==> config.mk <==
export PLATFORM = ihp-sg13g2
export DESIGN_NAME = rx_ds_char_flat
export DESIGN_NICKNAME = d
export VERILOG_FILES = /design/src/rtl/rx_ds_char_if.sv /design/src/rtl/rx_ds_char.sv /design/src/flat_wrapper.sv
export SDC_FILE = /design/constraint.sdc
export NUM_CORES = 1
export LEC_CHECK = 0
export BUFFER_PORTS_ARGS = -buffer_cell sg13g2_buf_2
export CAP_MARGIN = 20
export CORE_MARGIN = 20
export CORE_UTILIZATION = 55
export CTS_CLUSTER_SIZE = 6
export DETAILED_ROUTE_END_ITERATION = 8
export MAX_ROUTING_LAYER = Metal4
export PLACE_DENSITY_LB_ADDON = 0.1
export SYNTH_ARGS = -nofsm -noshare
export SYNTH_HDL_FRONTEND = slang
export SYNTH_SLANG_ARGS = --single-unit
==> constraint.sdc <==
create_clock -name rxClk -period 1.5 [get_ports rxClk]
set_input_delay 0.15 -clock rxClk [delete_from_list [all_inputs] [get_ports rxClk]]
set_output_delay 0.15 -clock rxClk [all_outputs]
set_load 0.02 [all_outputs]
==> src/rtl/rx_ds_char_if.sv <==
// Pad and character bundle of the data-strobe link receiver.
// master is the receiver side, slave is the pad driver / link layer.
interface rx_ds_char_if #(
    parameter int DATA_W = 8
);
    logic              d;
    logic              s;
    logic [DATA_W-1:0] rxData;
    logic              rxIsCtrl;
    logic              rxValid;
    logic              rxParityErr;
    logic              rxNull;
    logic              rxGotNull;
    logic              rxDisconnect;

    modport master (
        input  d,
        input  s,
        output rxData,
        output rxIsCtrl,
        output rxValid,
        output rxParityErr,
        output rxNull,
        output rxGotNull,
        output rxDisconnect
    );

    modport slave (
        output d,
        output s,
        input  rxData,
        input  rxIsCtrl,
        input  rxValid,
        input  rxParityErr,
        input  rxNull,
        input  rxGotNull,
        input  rxDisconnect
    );
endinterface

==> src/rtl/rx_ds_char.sv <==
// Data-strobe receiver: synchronises d/s, recovers bits on d^s edges
// and frames odd-parity data/control characters with NULL and timeout.
module rx_ds_char #(
    parameter int SYNC_STAGES = 2,
    parameter int DATA_W      = 8,
    parameter int TIMEOUT     = 64
) (
    input logic          rxClk,
    input logic          rxReset,
    rx_ds_char_if.master rx
);
    localparam int IW = $clog2(DATA_W);
    localparam int TW = $clog2(TIMEOUT + 1);

    typedef enum logic [1:0] {
        ST_IDLE,
        ST_PAR,
        ST_FLAG,
        ST_PAY
    } state_e;

    logic [SYNC_STAGES-1:0] d_sync_q, d_sync_d;
    logic [SYNC_STAGES-1:0] s_sync_q, s_sync_d;
    logic                   xs_prev_q, xs_prev_d;
    logic                   edge_q, edge_d;
    logic                   bit_q, bit_d;
    state_e                 state_q, state_d;
    logic                   ppf_q, ppf_d;
    logic                   pay_par_q, pay_par_d;
    logic                   prev_par_q, prev_par_d;
    logic                   frm_ctrl_q, frm_ctrl_d;
    logic [IW-1:0]          idx_q, idx_d;
    logic [DATA_W-1:0]      sh_q, sh_d;
    logic [TW-1:0]          tcnt_q, tcnt_d;
    logic                   esc_q, esc_d;
    logic [DATA_W-1:0]      data_q, data_d;
    logic                   is_ctrl_q, is_ctrl_d;
    logic                   valid_q, valid_d;
    logic                   perr_q, perr_d;
    logic                   null_q, null_d;
    logic                   got_null_q, got_null_d;
    logic                   disc_q, disc_d;

    logic          xs_now;
    logic          done;
    logic          good;
    logic [IW-1:0] last_idx;

    assign xs_now = d_sync_q[SYNC_STAGES-1] ^ s_sync_q[SYNC_STAGES-1];

    always_comb begin
        d_sync_d   = {d_sync_q[SYNC_STAGES-2:0], rx.d};
        s_sync_d   = {s_sync_q[SYNC_STAGES-2:0], rx.s};
        xs_prev_d  = xs_now;
        edge_d     = xs_now ^ xs_prev_q;
        bit_d      = d_sync_q[SYNC_STAGES-1];
        state_d    = state_q;
        ppf_d      = ppf_q;
        pay_par_d  = pay_par_q;
        prev_par_d = prev_par_q;
        frm_ctrl_d = frm_ctrl_q;
        idx_d      = idx_q;
        sh_d       = sh_q;
        tcnt_d     = tcnt_q;
        esc_d      = esc_q;
        data_d     = data_q;
        is_ctrl_d  = is_ctrl_q;
        got_null_d = got_null_q;
        disc_d     = disc_q;
        valid_d    = 1'b0;
        perr_d     = 1'b0;
        null_d     = 1'b0;
        done       = 1'b0;
        good       = 1'b0;
        last_idx   = frm_ctrl_q ? IW'(1) : IW'(DATA_W - 1);

        if (edge_q) begin
            tcnt_d = '0;
            disc_d = 1'b0;
            unique case (state_q)
                // prior payload counts as zeros after IDLE
                ST_IDLE: begin
                    ppf_d   = bit_q;
                    state_d = ST_FLAG;
                end
                ST_PAR: begin
                    ppf_d   = prev_par_q ^ bit_q;
                    state_d = ST_FLAG;
                end
                ST_FLAG: begin
                    ppf_d      = ppf_q ^ bit_q;
                    frm_ctrl_d = bit_q;
                    idx_d      = '0;
                    sh_d       = '0;
                    pay_par_d  = 1'b0;
                    state_d    = ST_PAY;
                end
                ST_PAY: begin
                    sh_d[idx_q] = bit_q;
                    pay_par_d   = pay_par_q ^ bit_q;
                    idx_d       = idx_q + IW'(1);
                    if (idx_q == last_idx) begin
                        done       = 1'b1;
                        good       = ppf_q ^ pay_par_d;
                        prev_par_d = pay_par_d;
                        state_d    = ST_PAR;
                    end
                end
                default: state_d = ST_IDLE;
            endcase
        end else if (state_q != ST_IDLE) begin
            if (tcnt_q == TW'(TIMEOUT - 1)) begin
                disc_d     = 1'b1;
                got_null_d = 1'b0;
                esc_d      = 1'b0;
                tcnt_d     = '0;
                state_d    = ST_IDLE;
            end else begin
                tcnt_d = tcnt_q + TW'(1);
            end
        end

        if (done) begin
            if (good) begin
                valid_d   = 1'b1;
                data_d    = sh_d;
                is_ctrl_d = frm_ctrl_q;
                esc_d     = frm_ctrl_q && (sh_d[1:0] == 2'b11);
                if (frm_ctrl_q && sh_d[1:0] == 2'b00 && esc_q) begin
                    null_d     = 1'b1;
                    got_null_d = 1'b1;
                end
            end else begin
                perr_d     = 1'b1;
                got_null_d = 1'b0;
                esc_d      = 1'b0;
            end
        end
    end

    always_ff @(posedge rxClk) begin
        if (rxReset) begin
            d_sync_q   <= '0;
            s_sync_q   <= '0;
            xs_prev_q  <= 1'b0;
            edge_q     <= 1'b0;
            bit_q      <= 1'b0;
            state_q    <= ST_IDLE;
            ppf_q      <= 1'b0;
            pay_par_q  <= 1'b0;
            prev_par_q <= 1'b0;
            frm_ctrl_q <= 1'b0;
            idx_q      <= '0;
            sh_q       <= '0;
            tcnt_q     <= '0;
            esc_q      <= 1'b0;
            data_q     <= '0;
            is_ctrl_q  <= 1'b0;
            valid_q    <= 1'b0;
            perr_q     <= 1'b0;
            null_q     <= 1'b0;
            got_null_q <= 1'b0;
            disc_q     <= 1'b0;
        end else begin
            d_sync_q   <= d_sync_d;
            s_sync_q   <= s_sync_d;
            xs_prev_q  <= xs_prev_d;
            edge_q     <= edge_d;
            bit_q      <= bit_d;
            state_q    <= state_d;
            ppf_q      <= ppf_d;
            pay_par_q  <= pay_par_d;
            prev_par_q <= prev_par_d;
            frm_ctrl_q <= frm_ctrl_d;
            idx_q      <= idx_d;
            sh_q       <= sh_d;
            tcnt_q     <= tcnt_d;
            esc_q      <= esc_d;
            data_q     <= data_d;
            is_ctrl_q  <= is_ctrl_d;
            valid_q    <= valid_d;
            perr_q     <= perr_d;
            null_q     <= null_d;
            got_null_q <= got_null_d;
            disc_q     <= disc_d;
        end
    end

    assign rx.rxData       = data_q;
    assign rx.rxIsCtrl     = is_ctrl_q;
    assign rx.rxValid      = valid_q;
    assign rx.rxParityErr  = perr_q;
    assign rx.rxNull       = null_q;
    assign rx.rxGotNull    = got_null_q;
    assign rx.rxDisconnect = disc_q;
endmodule

==> src/flat_wrapper.sv <==
// flat-port wrapper written by rule: the top's interface ports become plain ports
module rx_ds_char_flat 
#(
    parameter int SYNC_STAGES = 2,
    parameter int DATA_W      = 8,
    parameter int TIMEOUT     = 64
)
  (rxClk, rxReset, rx_d, rx_s, rx_rxData, rx_rxIsCtrl, rx_rxValid, rx_rxParityErr, rx_rxNull, rx_rxGotNull, rx_rxDisconnect);
  rx_ds_char_if #(.DATA_W(DATA_W)) rx_i ();
  input logic rxClk;
  input logic rxReset;
  input wire logic [$bits(rx_i.d)-1:0] rx_d;
  input wire logic [$bits(rx_i.s)-1:0] rx_s;
  output wire logic [$bits(rx_i.rxData)-1:0] rx_rxData;
  output wire logic [$bits(rx_i.rxIsCtrl)-1:0] rx_rxIsCtrl;
  output wire logic [$bits(rx_i.rxValid)-1:0] rx_rxValid;
  output wire logic [$bits(rx_i.rxParityErr)-1:0] rx_rxParityErr;
  output wire logic [$bits(rx_i.rxNull)-1:0] rx_rxNull;
  output wire logic [$bits(rx_i.rxGotNull)-1:0] rx_rxGotNull;
  output wire logic [$bits(rx_i.rxDisconnect)-1:0] rx_rxDisconnect;
  assign rx_i.d = rx_d;
  assign rx_i.s = rx_s;
  assign rx_rxData = rx_i.rxData;
  assign rx_rxIsCtrl = rx_i.rxIsCtrl;
  assign rx_rxValid = rx_i.rxValid;
  assign rx_rxParityErr = rx_i.rxParityErr;
  assign rx_rxNull = rx_i.rxNull;
  assign rx_rxGotNull = rx_i.rxGotNull;
  assign rx_rxDisconnect = rx_i.rxDisconnect;
  rx_ds_char #(.SYNC_STAGES(SYNC_STAGES), .DATA_W(DATA_W), .TIMEOUT(TIMEOUT)) u_core (.rxClk(rxClk), .rxReset(rxReset), .rx(rx_i));
endmodule
==> summary.md, run 1 <==
| Metric | Value |
|---|---|
| Max-fanout violation count | 0 |
| Run status | complete, no violations |
| Synthesized area | 4000 um^2 |
| Synth cell count leaders | dfrbpq_1, nor2_1, o21ai_1, a21oi_1, nand2_1 |
| Worst Path Max Fanout | 6 |
| First-pass GRT wire length | between 9 and 10 mm |
| Drt drc | 0 |
| Tap cells | 0 |
| Max stage delay on crit path | 0.25 ns |
| Share of cells above drive strength 1 | 0.110 |
| Mapped Avg Cell Area | about 17 um^2 |
| CTS buffer count | 9 |
| Minimum hold slack | between 0.06 and 0.07 ns |
| Endpoints failing setup | 0 |
| Cell family with the largest share of critical-path delay | simple AND/OR/NAND/NOR gates |
| Leakage power | 0.142 uW |
| Initial antenna violation count | 0 |
| Distinct cells, synth | 32 |
| Post-synth top area share | 0.564 |
| WS Path Type | reg2reg |
| Xor-xnor portion of the synthesized cell area | 0.0327 |
| Multi-input gate area | around 1600 um^2 |
| Total grt overflow | 0 |
| Clk buf depth | 2 |
| CTS tree | built |
| Nets@finish | 314 |
| Fin. Hold Viols | 0 |
| Synth-to-Final Area Change | 16.1% |
| Hold crit path type | in2reg |
| Count leader, synth | dfrbpq_1 |
| Endpoint class of the critical path | flip-flop |
| Slew Limit Fails | 0 |
| Slowest CP cell | dfrbpq_1 |
| Post-route ant nets | 0 |
| Worst-Skew Late Latency | roughly 0.23 ns |
| Final worst path period need | ~1.3 ns |
| Peak VDD IR | between 4 and 5 mV |
| Area contributors post-synth | dfrbpq_1, nor2_1, o21ai_1 |
| Sequential fraction of the synthesis area | 0.564 |
| Placement row count | 21 |
| PortBufs | 17 |
| Clock root buffer | buf_4 |
| Initial Utilization | 0.593 |
| Post-placement cell area | 4500 um^2 |
| GP Congestion | just under 0.6 |
| Yosys warns | 1 |
| Initial DRC count | 94 |
| Post-Syn Instances | around 230 |
| Drt pass-1 iters | 4 |
| IO Pins | 18 |
| Via density | between 5 and 6 |
| Period utilization | 0.885 |
| Post-Place Setup Slack | between 0.15 and 0.2 ns |
| Final Skew | around 0.0042 ns |
| Setup TNS | 0 ns |
| FF/Latch Area | ~2300 um^2 |
| Ant diodes | 0 |
| Pin count of the biggest net entering global routing | 9 |
| Fillers | roughly 360 |
| Simple-gate share of the synthesized area | 0.224 |
| CP Buf/Inv Count | 0 |
| Die width | roughly 130 um |
| Power Dens Cells | approximately 480 nW/um^2 |
| Crit start category | flip-flop |
| Predominant post-synthesis flop cell | dfrbpq_1 |
| Yosys top cell by area | dfrbpq_1 |
| Max-Cap Viols | 0 |
| Sink Count | 46 |
| Finished Cell Area | about 4600 um^2 |
| Worst-path clk slew | roughly 0.05 ns |
| WL/cell | between 15 and 20 um |
| Rel. slew slack | 0.877 |
| Full die area | roughly 16000 um^2 |
| Largest family of logic cells by synthesized area | simple AND/OR/NAND/NOR gates |
| FMAX | roughly 750 MHz |
| Compound-Gate Fraction of Synth Area | 0.116 |
| Total track usage | 0.0793 |
| Number of gates resized after CTS | 0 |
| DPL Wire Length | ~4.7 mm |
| Hold buffers post-CTS | 0 |
| Flop and latch count out of synthesis | between 40 and 50 |
| DRT Wirelength | approximately 6 mm |
| Die Ht | roughly 130 um |
| Worst setup margin | roughly 0.17 ns |
| Postcts setup bufs | 0 |
| Htree depth | 3 |
| Worst path required time | roughly 1.6 ns |
| WP data arrival | 1.43 ns |
| Final core area utilization | 0.688 |
| Mux cell area share after synthesis | 0.0182 |
| Vias in the first global route | approximately 1700 |
| Via Count | ~1700 |
| CP Cell Sequence | nand2_1, nor4_1, mux2_1, or4_1, o21ai_1 |
| Tightest Pin Transition | a little over 0.3 ns |
| Unrepaired setup endpoints after global routing | false |
| Core area | roughly 6700 um^2 |
-- layout make-up --
class                           instances  share of cell area
Tie cell                               46              0.0720
Sequential cell                        46               0.486
Timing Repair Buffer                   38              0.0661
Multi-Input combinational cell        161               0.336
Clock inverter                          2             0.00235
Clock buffer                            9              0.0282
Inverter                                8             0.00939
-- cell families (layout without fill, tap and decap cells) --
| group | Yosys count | count (layout) |
|---|---|---|
| AO/OA/AOI/OAI | 47 | 47 |
| XOR/XNOR | 9 | 9 |
| buffers and inverters | 21 | 57 |
| flip-flops | 46 | 46 |
| multiplexers | 4 | 4 |
| other | 1 | 46 |
| AND/OR/NAND/NOR | 101 | 101 |
-- layer usage --
layer	vias up	GRT usage	wire [um]
Metal1	928	-	-
Metal2	733	0.154	3460
Metal3	33	0.0830	2520
Metal4	0	0	148
Metal5	-	-	0
-- per-stage QoR --
step | cells | total power [uW]
3_5_place_dp | 299 | 1760
4_1_cts | 310 | 2250
6_report | 310 | 2230
2_1_floorplan | 274 | 1750
3_3_place_gp | 299 | 1760
5_1_grt | 310 | 2300
-- registers in the layout, indices dropped and copies added, names as in the netlist --
register,flops
u_core.sh_q,8
u_core.ppf_q,1
u_core.xs_prev_q,1
u_core.frm_ctrl_q,1
u_core.pay_par_q,1
u_core.prev_par_q,1
u_core.d_sync_q,2
u_core.rx.rxParityErr,1
u_core.rx.rxIsCtrl,1
u_core.esc_q,1
u_core.rx.rxDisconnect,1
u_core.state_q,2
u_core.rx.rxData,8
u_core.bit_q,1
u_core.edge_q,1
u_core.rx.rxGotNull,1
u_core.tcnt_q,7
u_core.idx_q,3
u_core.s_sync_q,2
u_core.rx.rxNull,1
u_core.rx.rxValid,1
-- worst paths after layout --
check | from | end | slack [ns] | cells after the start
max reg2reg | u_core.state_q[1]$_SDFFE_PP0P_ | u_core.esc_q$_SDFFE_PP0P_ | 0.17 | 5
max | u_core.state_q[1]$_SDFFE_PP0P_ | u_core.esc_q$_SDFFE_PP0P_ | 0.17 | 5
min | rx_d | u_core.d_sync_q[0]$_SDFF_PP0_ | 0.07 | 2
min reg2reg | u_core.d_sync_q[0]$_SDFF_PP0_ | u_core.d_sync_q[1]$_SDFF_PP0_ | 0.26 | 1
-- cells in the final DEF (no fill, tap or decap), types with 7 or more instances in the layout --
cell      instances
tiehi            46
nor2_1           31
nor3_1            7
nand2_1          16
inv_1            10
dfrbpq_1         46
buf_1            21
nand3_1           8
a21oi_1          16
a22oi_1          10
o21ai_1          17
nor2b_1           9
nand2b_1          8
buf_4             9
buf_2            17
-- power by group --
part	switching [uW]	internal [uW]
clock network	262	224
logic	46.6	19.0
registers	7.52	1670
total	316	1920
(Power assumes the default switching activity.)
==> inputs of run 2 (changes only) <==
Settings changed: CELL_PAD_IN_SITES_DETAIL_PLACEMENT from default to 1, CELL_PAD_IN_SITES_GLOBAL_PLACEMENT from default to 2, CORE_UTILIZATION 55 to 40, CTS_BUF_LIST from default to sg13g2_buf_8 sg13g2_buf_16.
==> run 2 against run 1 <==
  * Critical path depth increased by 1
  * Sequential share of layout area decreased by 0.95 points
  * Clock skew increased by 0.0013 ns
  * Register-to-register slack improved by 0.02 ns
  * Count of clock-buffer cells in the layout unchanged
  * Critical path type unchanged
  * Critical endpoint unchanged
  * Largest power group unchanged
==> summary.md, run 2 (same netlist as run 1, synthesis figures left out) <==
| Metric | Value |
|---|---|
| Share of cells above drive strength 1 | 0.116 (was 0.110) |
| Slowest CP cell | or4_1 (was dfrbpq_1) |
| Ant diodes | 0 (unchanged) |
| Drt pass-1 iters | 4 (unchanged) |
| Worst-path clk slew | 0.03 ns (was 0.05 ns) |
| WL/cell | 21.1 um (was 19.8 um) |
| Endpoint class of the critical path | flip-flop (unchanged) |
| Metal4 usage | 0 (unchanged) |
| Final worst path period need | 1.30 ns (was 1.33 ns) |
| Pin count of the biggest net entering global routing | 9 (unchanged) |
| Vias in the first global route | 1872 (was 1686) |
| CTS buffer count | 9 (unchanged) |
| Drt drc | 0 (unchanged) |
| Hold buffers post-CTS | 0 (unchanged) |
| Core area | 9390 um^2 (was 6740 um^2) |
| Clock root buffer | buf_8 (was buf_4) |
| Period utilization | 0.870 (was 0.885) |
| Postcts setup bufs | 0 (unchanged) |
| R2R Setup Slk | 0.20 ns (was 0.17 ns) |
| Crit start category | flip-flop (unchanged) |
| Multi-input gate area | 1560 um^2 (unchanged) |
| Power Dens Cells | 529 nW/um^2 (was 481 nW/um^2) |
| Tightest Pin Transition | 0.295 ns (was 0.309 ns) |
| Placement row count | 25 (was 21) |
| Initial DRC count | 81 (was 94) |
| Max stage delay on crit path | 0.24 ns (was 0.25 ns) |
| Nets@finish | 315 (was 314) |
| DRT Wirelength | 6.58 mm (was 6.13 mm) |
| Max-fanout violation count | 0 (unchanged) |
| GRT Metal3 Usage | 0.0792 (was 0.0830) |
| Peak VDD IR | 2.91 mV (was 4.05 mV) |
| Htree depth | 3 (unchanged) |
| Fin. Hold Viols | 0 (unchanged) |
| IO Pins | 18 (unchanged) |
| Tap cells | 0 (unchanged) |
| Final core area utilization | 0.504 (was 0.688) |
| Initial antenna violation count | 0 (unchanged) |
| Fillers | 663 (was 359) |
| Die width | 140 um (was 125 um) |
| CTS tree | built (unchanged) |
| FMAX | 767 MHz (was 753 MHz) |
| Total grt overflow | 0 (unchanged) |
| Worst hold endpoint | u_core.s_sync_q[0]$_SDFF_PP0_ (was u_core.d_sync_q[0]$_SDFF_PP0_) |
| DPL Wire Length | 4.98 mm (was 4.72 mm) |
| Total track usage | 0.0699 (was 0.0793) |
| Full die area | 19600 um^2 (was 15700 um^2) |
| First-pass GRT wire length | 11.0 mm (was 9.90 mm) |
| Die Ht | 140 um (was 125 um) |
| Total power | 2500 uW (was 2230 uW) |
| FF/Latch Area | 2250 um^2 (unchanged) |
| Minimum hold slack | 0.126 ns (was 0.0692 ns) |
| Psw | 362 uW (was 316 uW) |
| Initial Utilization | 0.426 (was 0.593) |
| Run status | complete, no violations (unchanged) |
| Endpoints failing setup | 0 (unchanged) |
| CP Cell Sequence | buf_1, nand3_1, nor3_1, a221oi_1, or4_1, o21ai_1 (was nand2_1, nor4_1, mux2_1, or4_1, o21ai_1) |
| Sw frac | 0.144 (was 0.142) |
| Unrepaired setup endpoints after global routing | false (unchanged) |
| Worst Path Max Fanout | 8 (was 6) |
| Combinational share of power | 0.027 (was 0.029) |
| Clk buf depth | 2 (unchanged) |
| Rel. slew slack | 0.882 (was 0.877) |
| Sink Count | 46 (unchanged) |
| Synth-to-Final Area Change | 18.4% (was 16.1%) |
| Post-route ant nets | 0 (unchanged) |
| GP Congestion | 0.588 (was 0.580) |
| Commonest non-fill, non-tap cells in the layout | dfrbpq_1, tiehi, nor2_1, buf_1, buf_2 (was dfrbpq_1, tiehi, nor2_1, buf_1) |
| WP data arrival | 1.35 ns (was 1.43 ns) |
| Clock share of power | 0.300 (was 0.218) |
| Metal2 global-route usage | 0.127 (was 0.154) |
| WS Path Type | reg2reg (unchanged) |
| Via Count | 1674 (was 1694) |
| Hold crit path type | in2reg (unchanged) |
| Worst-Skew Late Latency | 0.18 ns (was 0.23 ns) |
| Leakage power | 0.278 uW (was 0.142 uW) |
| Register-to-Register Path Depth | 6 (was 5) |
| Worst path required time | 1.55 ns (was 1.61 ns) |
| Final Skew | 0.00548 ns (was 0.00416 ns) |
| Gr busiest metal | Metal2 (unchanged) |
| Via density | 5.38 (was 5.46) |
| Int Power | 2140 uW (was 1920 uW) |
| Reg2reg end | u_core.esc_q$_SDFFE_PP0P_ (unchanged) |
| Setup TNS | 0 ns (unchanged) |
| Slew Limit Fails | 0 (unchanged) |
| Max-Cap Viols | 0 (unchanged) |
| Flop pwr share | 0.673 (was 0.752) |
| Number of gates resized after CTS | 0 (unchanged) |
| Reg-to-reg startpoint | u_core.bit_q$_SDFF_PP0_ (was u_core.state_q[1]$_SDFFE_PP0P_) |
| Hold depth | 2 (unchanged) |
| PortBufs | 17 (unchanged) |
| Min-delay src | rx_s (was rx_d) |
## run 2: changes by cell type in the layout (fill, tap and decap cells not counted)
cell	before	now
buf_1	21	20
buf_2	17	19
buf_4	9	0
buf_8	0	9
## run 2: worst max-delay path: cells and delay by family (launching register included)
| kind | cells | cell delay (ns) |
|---|---|---|
| AO/OA/AOI/OAI | 2 | 0.25 |
| buffers and inverters | 1 | 0.16 |
| flip-flops | 1 | 0.19 |
| AND/OR/NAND/NOR | 3 | 0.59 |
## run 2: power groups by stage
stage | Combinational (uW) | Sequential [uW] | Clock, uW
after CTS | 66.2 | 1680 | 780
after global routing | 77.9 | 1690 | 824
final | 67.6 | 1690 | 751
after floorplan | 52.1 | 1700 | 0
after global placement | 66.1 | 1700 | 0
after detailed placement | 65.9 | 1700 | 0
## run 2: worst max-delay path by stage
stage	startpoint	end	slack [ns]	cells past startpoint
2_1_floorplan	u_core.bit_q$_SDFF_PP0_	u_core.rx.rxData[0]$_SDFFE_PP0P_	0.35	7
3_3_place_gp	u_core.bit_q$_SDFF_PP0_	u_core.esc_q$_SDFFE_PP0P_	0.17	6
3_5_place_dp	u_core.bit_q$_SDFF_PP0_	u_core.esc_q$_SDFFE_PP0P_	0.20	6
4_1_cts	u_core.bit_q$_SDFF_PP0_	u_core.esc_q$_SDFFE_PP0P_	0.18	6
5_1_grt	u_core.bit_q$_SDFF_PP0_	u_core.esc_q$_SDFFE_PP0P_	0.04	6
6_report	u_core.bit_q$_SDFF_PP0_	u_core.esc_q$_SDFFE_PP0P_	0.20	6
## run 2: final cells by class
cell class / count / share of cell area
clock inverter: 2 / 0.00230
inverter: 8 / 0.00920
sequential: 46 / 0.476
timing repair buffer: 39 / 0.0671
clock buffer: 9 / 0.0449
multi-input combinational: 161 / 0.330
tie: 46 / 0.0706
## run 2: metal layers
metal   up-vias  wire [um]
Metal5        -          0
Metal4        0         68
Metal3       19       2880
Metal2      722       3630
Metal1      933          -
## run 2: through the flow
step | area [um^2] | setup slack (ns) | cells
global placement | 4510 | 0.171 | 300
CTS | 4730 | 0.183 | 311
global route | 4730 | 0.0446 | 311
floorplan | 4320 | 0.354 | 274
detailed placement | 4510 | 0.201 | 300
finish | 4730 | 0.196 | 311
==> inputs of run 3 (changes only) <==
Settings changed: CORE_MARGIN 20 to 35.
==> run 3 against run 2 <==
  * Sequential power about the same
  * Via count decreased by 1.1%
  * Clock skew is 0.0034 ns lower
  * Wire length up 4.8%
  * Die area up 47%
  * Register-to-register slack improved by 0.02 ns
  * Non-clock buffer count decreased by 1
  * Count of clock-buffer cells in the layout did not move
  * Utilization fell by 0.36 points
==> summary.md, run 3 (same netlist as run 1, synthesis figures left out) <==
| Metric | Value |
|---|---|
| Run status | complete, no violations (unchanged) |
| Initial antenna violation count | 0 (unchanged) |
| R2R Setup Slk | 0.22 ns (was 0.20 ns) |
| Tap cells | 0 (unchanged) |
| Reg-to-reg startpoint | u_core.bit_q$_SDFF_PP0_ (unchanged) |
| Clock share of power | 0.298 (was 0.300) |
| DRT Wirelength | 6.89 mm (was 6.58 mm) |
| Register-to-Register Path Depth | 6 (unchanged) |
| GP Congestion | 0.585 (was 0.588) |
| Peak VDD IR | 4.95 mV (was 2.91 mV) |
| WS Path Type | reg2reg (unchanged) |
| Start point of the critical path | u_core.bit_q$_SDFF_PP0_ (unchanged) |
| Total grt overflow | 0 (unchanged) |
| Fin. Hold Viols | 0 (unchanged) |
| Worst path required time | 1.54 ns (was 1.55 ns) |
| Crit start category | flip-flop (unchanged) |
| Period utilization | 0.856 (was 0.870) |
| Ant diodes | 0 (unchanged) |
| PortBufs | 17 (unchanged) |
| WP data arrival | 1.33 ns (was 1.35 ns) |
| CTS buffer count | 9 (unchanged) |
| First-pass GRT wire length | 11.3 mm (was 11.0 mm) |
| Unrepaired setup endpoints after global routing | false (unchanged) |
| Via Count | 1656 (was 1674) |
| Worst-Skew Late Latency | 0.17 ns (was 0.18 ns) |
| Drt pass-1 iters | 4 (unchanged) |
| Hold crit path type | in2reg (unchanged) |
| GRT Metal3 Usage | 0.0565 (was 0.0792) |
| CTS tree | built (unchanged) |
| Combinational share of power | 0.028 (was 0.027) |
| Full die area | 28900 um^2 (was 19600 um^2) |
| Initial DRC count | 79 (was 81) |
| Slew Limit Fails | 0 (unchanged) |
| Metal4 usage | 0 (unchanged) |
| WL/cell | 22.2 um (was 21.1 um) |
| Drt drc | 0 (unchanged) |
| Core area | 9430 um^2 (was 9390 um^2) |
| Initial Utilization | 0.424 (was 0.426) |
| Worst Path Max Fanout | 8 (unchanged) |
| Commonest non-fill, non-tap cells in the layout | dfrbpq_1, tiehi, nor2_1, buf_1 (was dfrbpq_1, tiehi, nor2_1, buf_1, buf_2) |
| Worst Setup EP | u_core.esc_q$_SDFFE_PP0P_ (unchanged) |
| Total track usage | 0.0480 (was 0.0699) |
| Sink Count | 46 (unchanged) |
| Max-Cap Viols | 0 (unchanged) |
| Htree depth | 3 (unchanged) |
| Tightest Pin Transition | 0.265 ns (was 0.295 ns) |
| Leakage power | 0.286 uW (was 0.278 uW) |
| Vias in the first global route | 1882 (was 1872) |
| Worst-path clk slew | 0.03 ns (about the same) |
| Reg2reg end | u_core.esc_q$_SDFFE_PP0P_ (unchanged) |
| Clk buf depth | 2 (unchanged) |
| Share of cells above drive strength 1 | 0.110 (was 0.116) |
| Gr busiest metal | Metal2 (unchanged) |
| Metal2 global-route usage | 0.0853 (was 0.127) |
| Finished Cell Area | 4720 um^2 (was 4730 um^2) |
| Postcts setup bufs | 0 (unchanged) |
| Power Dens Cells | 529 nW/um^2 (about the same) |
| Setup TNS | 0 ns (unchanged) |
| FMAX | 779 MHz (was 767 MHz) |
| DPL Wire Length | 5.38 mm (was 4.98 mm) |
| Final Skew | 0.00208 ns (was 0.00548 ns) |
| Post-route ant nets | 0 (unchanged) |
| Placement row count | 25 (unchanged) |
| Sw frac | 0.143 (was 0.144) |
| Hold buffers post-CTS | 0 (unchanged) |
| Die width | 170 um (was 140 um) |
| Endpoints failing setup | 0 (unchanged) |
| Die Ht | 170 um (was 140 um) |
| Final worst path period need | 1.28 ns (was 1.30 ns) |
| Int Power | 2140 uW (about the same) |
| Max-fanout violation count | 0 (unchanged) |
| Rel. slew slack | 0.894 (was 0.882) |
| Minimum hold slack | 0.129 ns (was 0.126 ns) |
| Nets@finish | 314 (was 315) |
| Synth-to-Final Area Change | 18.1% (was 18.4%) |
| Number of gates resized after CTS | 0 (unchanged) |
| Flop pwr share | 0.674 (was 0.673) |
| Psw | 357 uW (was 362 uW) |
| Endpoint class of the critical path | flip-flop (unchanged) |
| IO Pins | 18 (unchanged) |
| Clock root buffer | buf_8 (unchanged) |
| Via density | 5.34 (was 5.38) |
| Post-placement cell area | 4500 um^2 (was 4510 um^2) |
| Pin count of the biggest net entering global routing | 9 (unchanged) |
run 3: cell count changes in the layout (fill, tap and decap cells not counted), sizes merged:
cell  previous run  this run
buf             48        47
run 3: power groups by stage:
stage / Combinational [uW] / Clock (uW) / Sequential [uW]
2_1_floorplan: 52.1 / 0 / 1700
3_3_place_gp: 67.8 / 0 / 1700
3_5_place_dp: 68.5 / 0 / 1700
4_1_cts: 68.6 / 773 / 1680
5_1_grt: 79.8 / 817 / 1680
6_report: 69.5 / 745 / 1680
run 3: worst min-delay path by stage:
stage | start | to | slack [ns] | depth (start not counted)
after floorplan | rx_d | u_core.d_sync_q[0]$_SDFF_PP0_ | 0.24 | 1
after global placement | u_core.s_sync_q[0]$_SDFF_PP0_ | u_core.s_sync_q[1]$_SDFF_PP0_ | 0.25 | 1
after detailed placement | u_core.s_sync_q[0]$_SDFF_PP0_ | u_core.s_sync_q[1]$_SDFF_PP0_ | 0.25 | 1
after CTS | rx_s | u_core.s_sync_q[0]$_SDFF_PP0_ | 0.11 | 2
after global routing | rx_d | u_core.d_sync_q[0]$_SDFF_PP0_ | 0.11 | 2
final | rx_s | u_core.s_sync_q[0]$_SDFF_PP0_ | 0.13 | 2
run 3: stage by stage:
stage,total power [uW],setup WS [ns],cells,util
floorplan,1750,0.354,274,-
global placement,1770,0.184,299,0.477
detailed placement,1770,0.194,299,0.477
CTS,2530,0.175,310,0.500
global route,2580,0.0502,310,0.500
finish,2500,0.216,310,0.500
run 3: worst max-delay path, stage by stage, from the launching register on:
cell and delay, ns:
dfrbpq_1 0.19, buf_1 0.17, nand3_1 0.19, nor3_1 0.14
a221oi_1 0.15, or4_1 0.24, o21ai_1 0.07
run 3: area by class of cell:
cell class | instances | area, um^2
fillers | 639 | 4710
clock inverters | 2 | 10.9
clock buffers | 9 | 212
flip-flops and latches | 46 | 2250
multi-input cells | 161 | 1560
inverters | 8 | 43.5
repair buffers | 38 | 307
tie cells | 46 | 334
run 3: layer usage:
metal   part of all wire  wire [um]
Metal5                 0          0
Metal4            0.0091         63
Metal3              0.45       3090
Metal2              0.54       3740
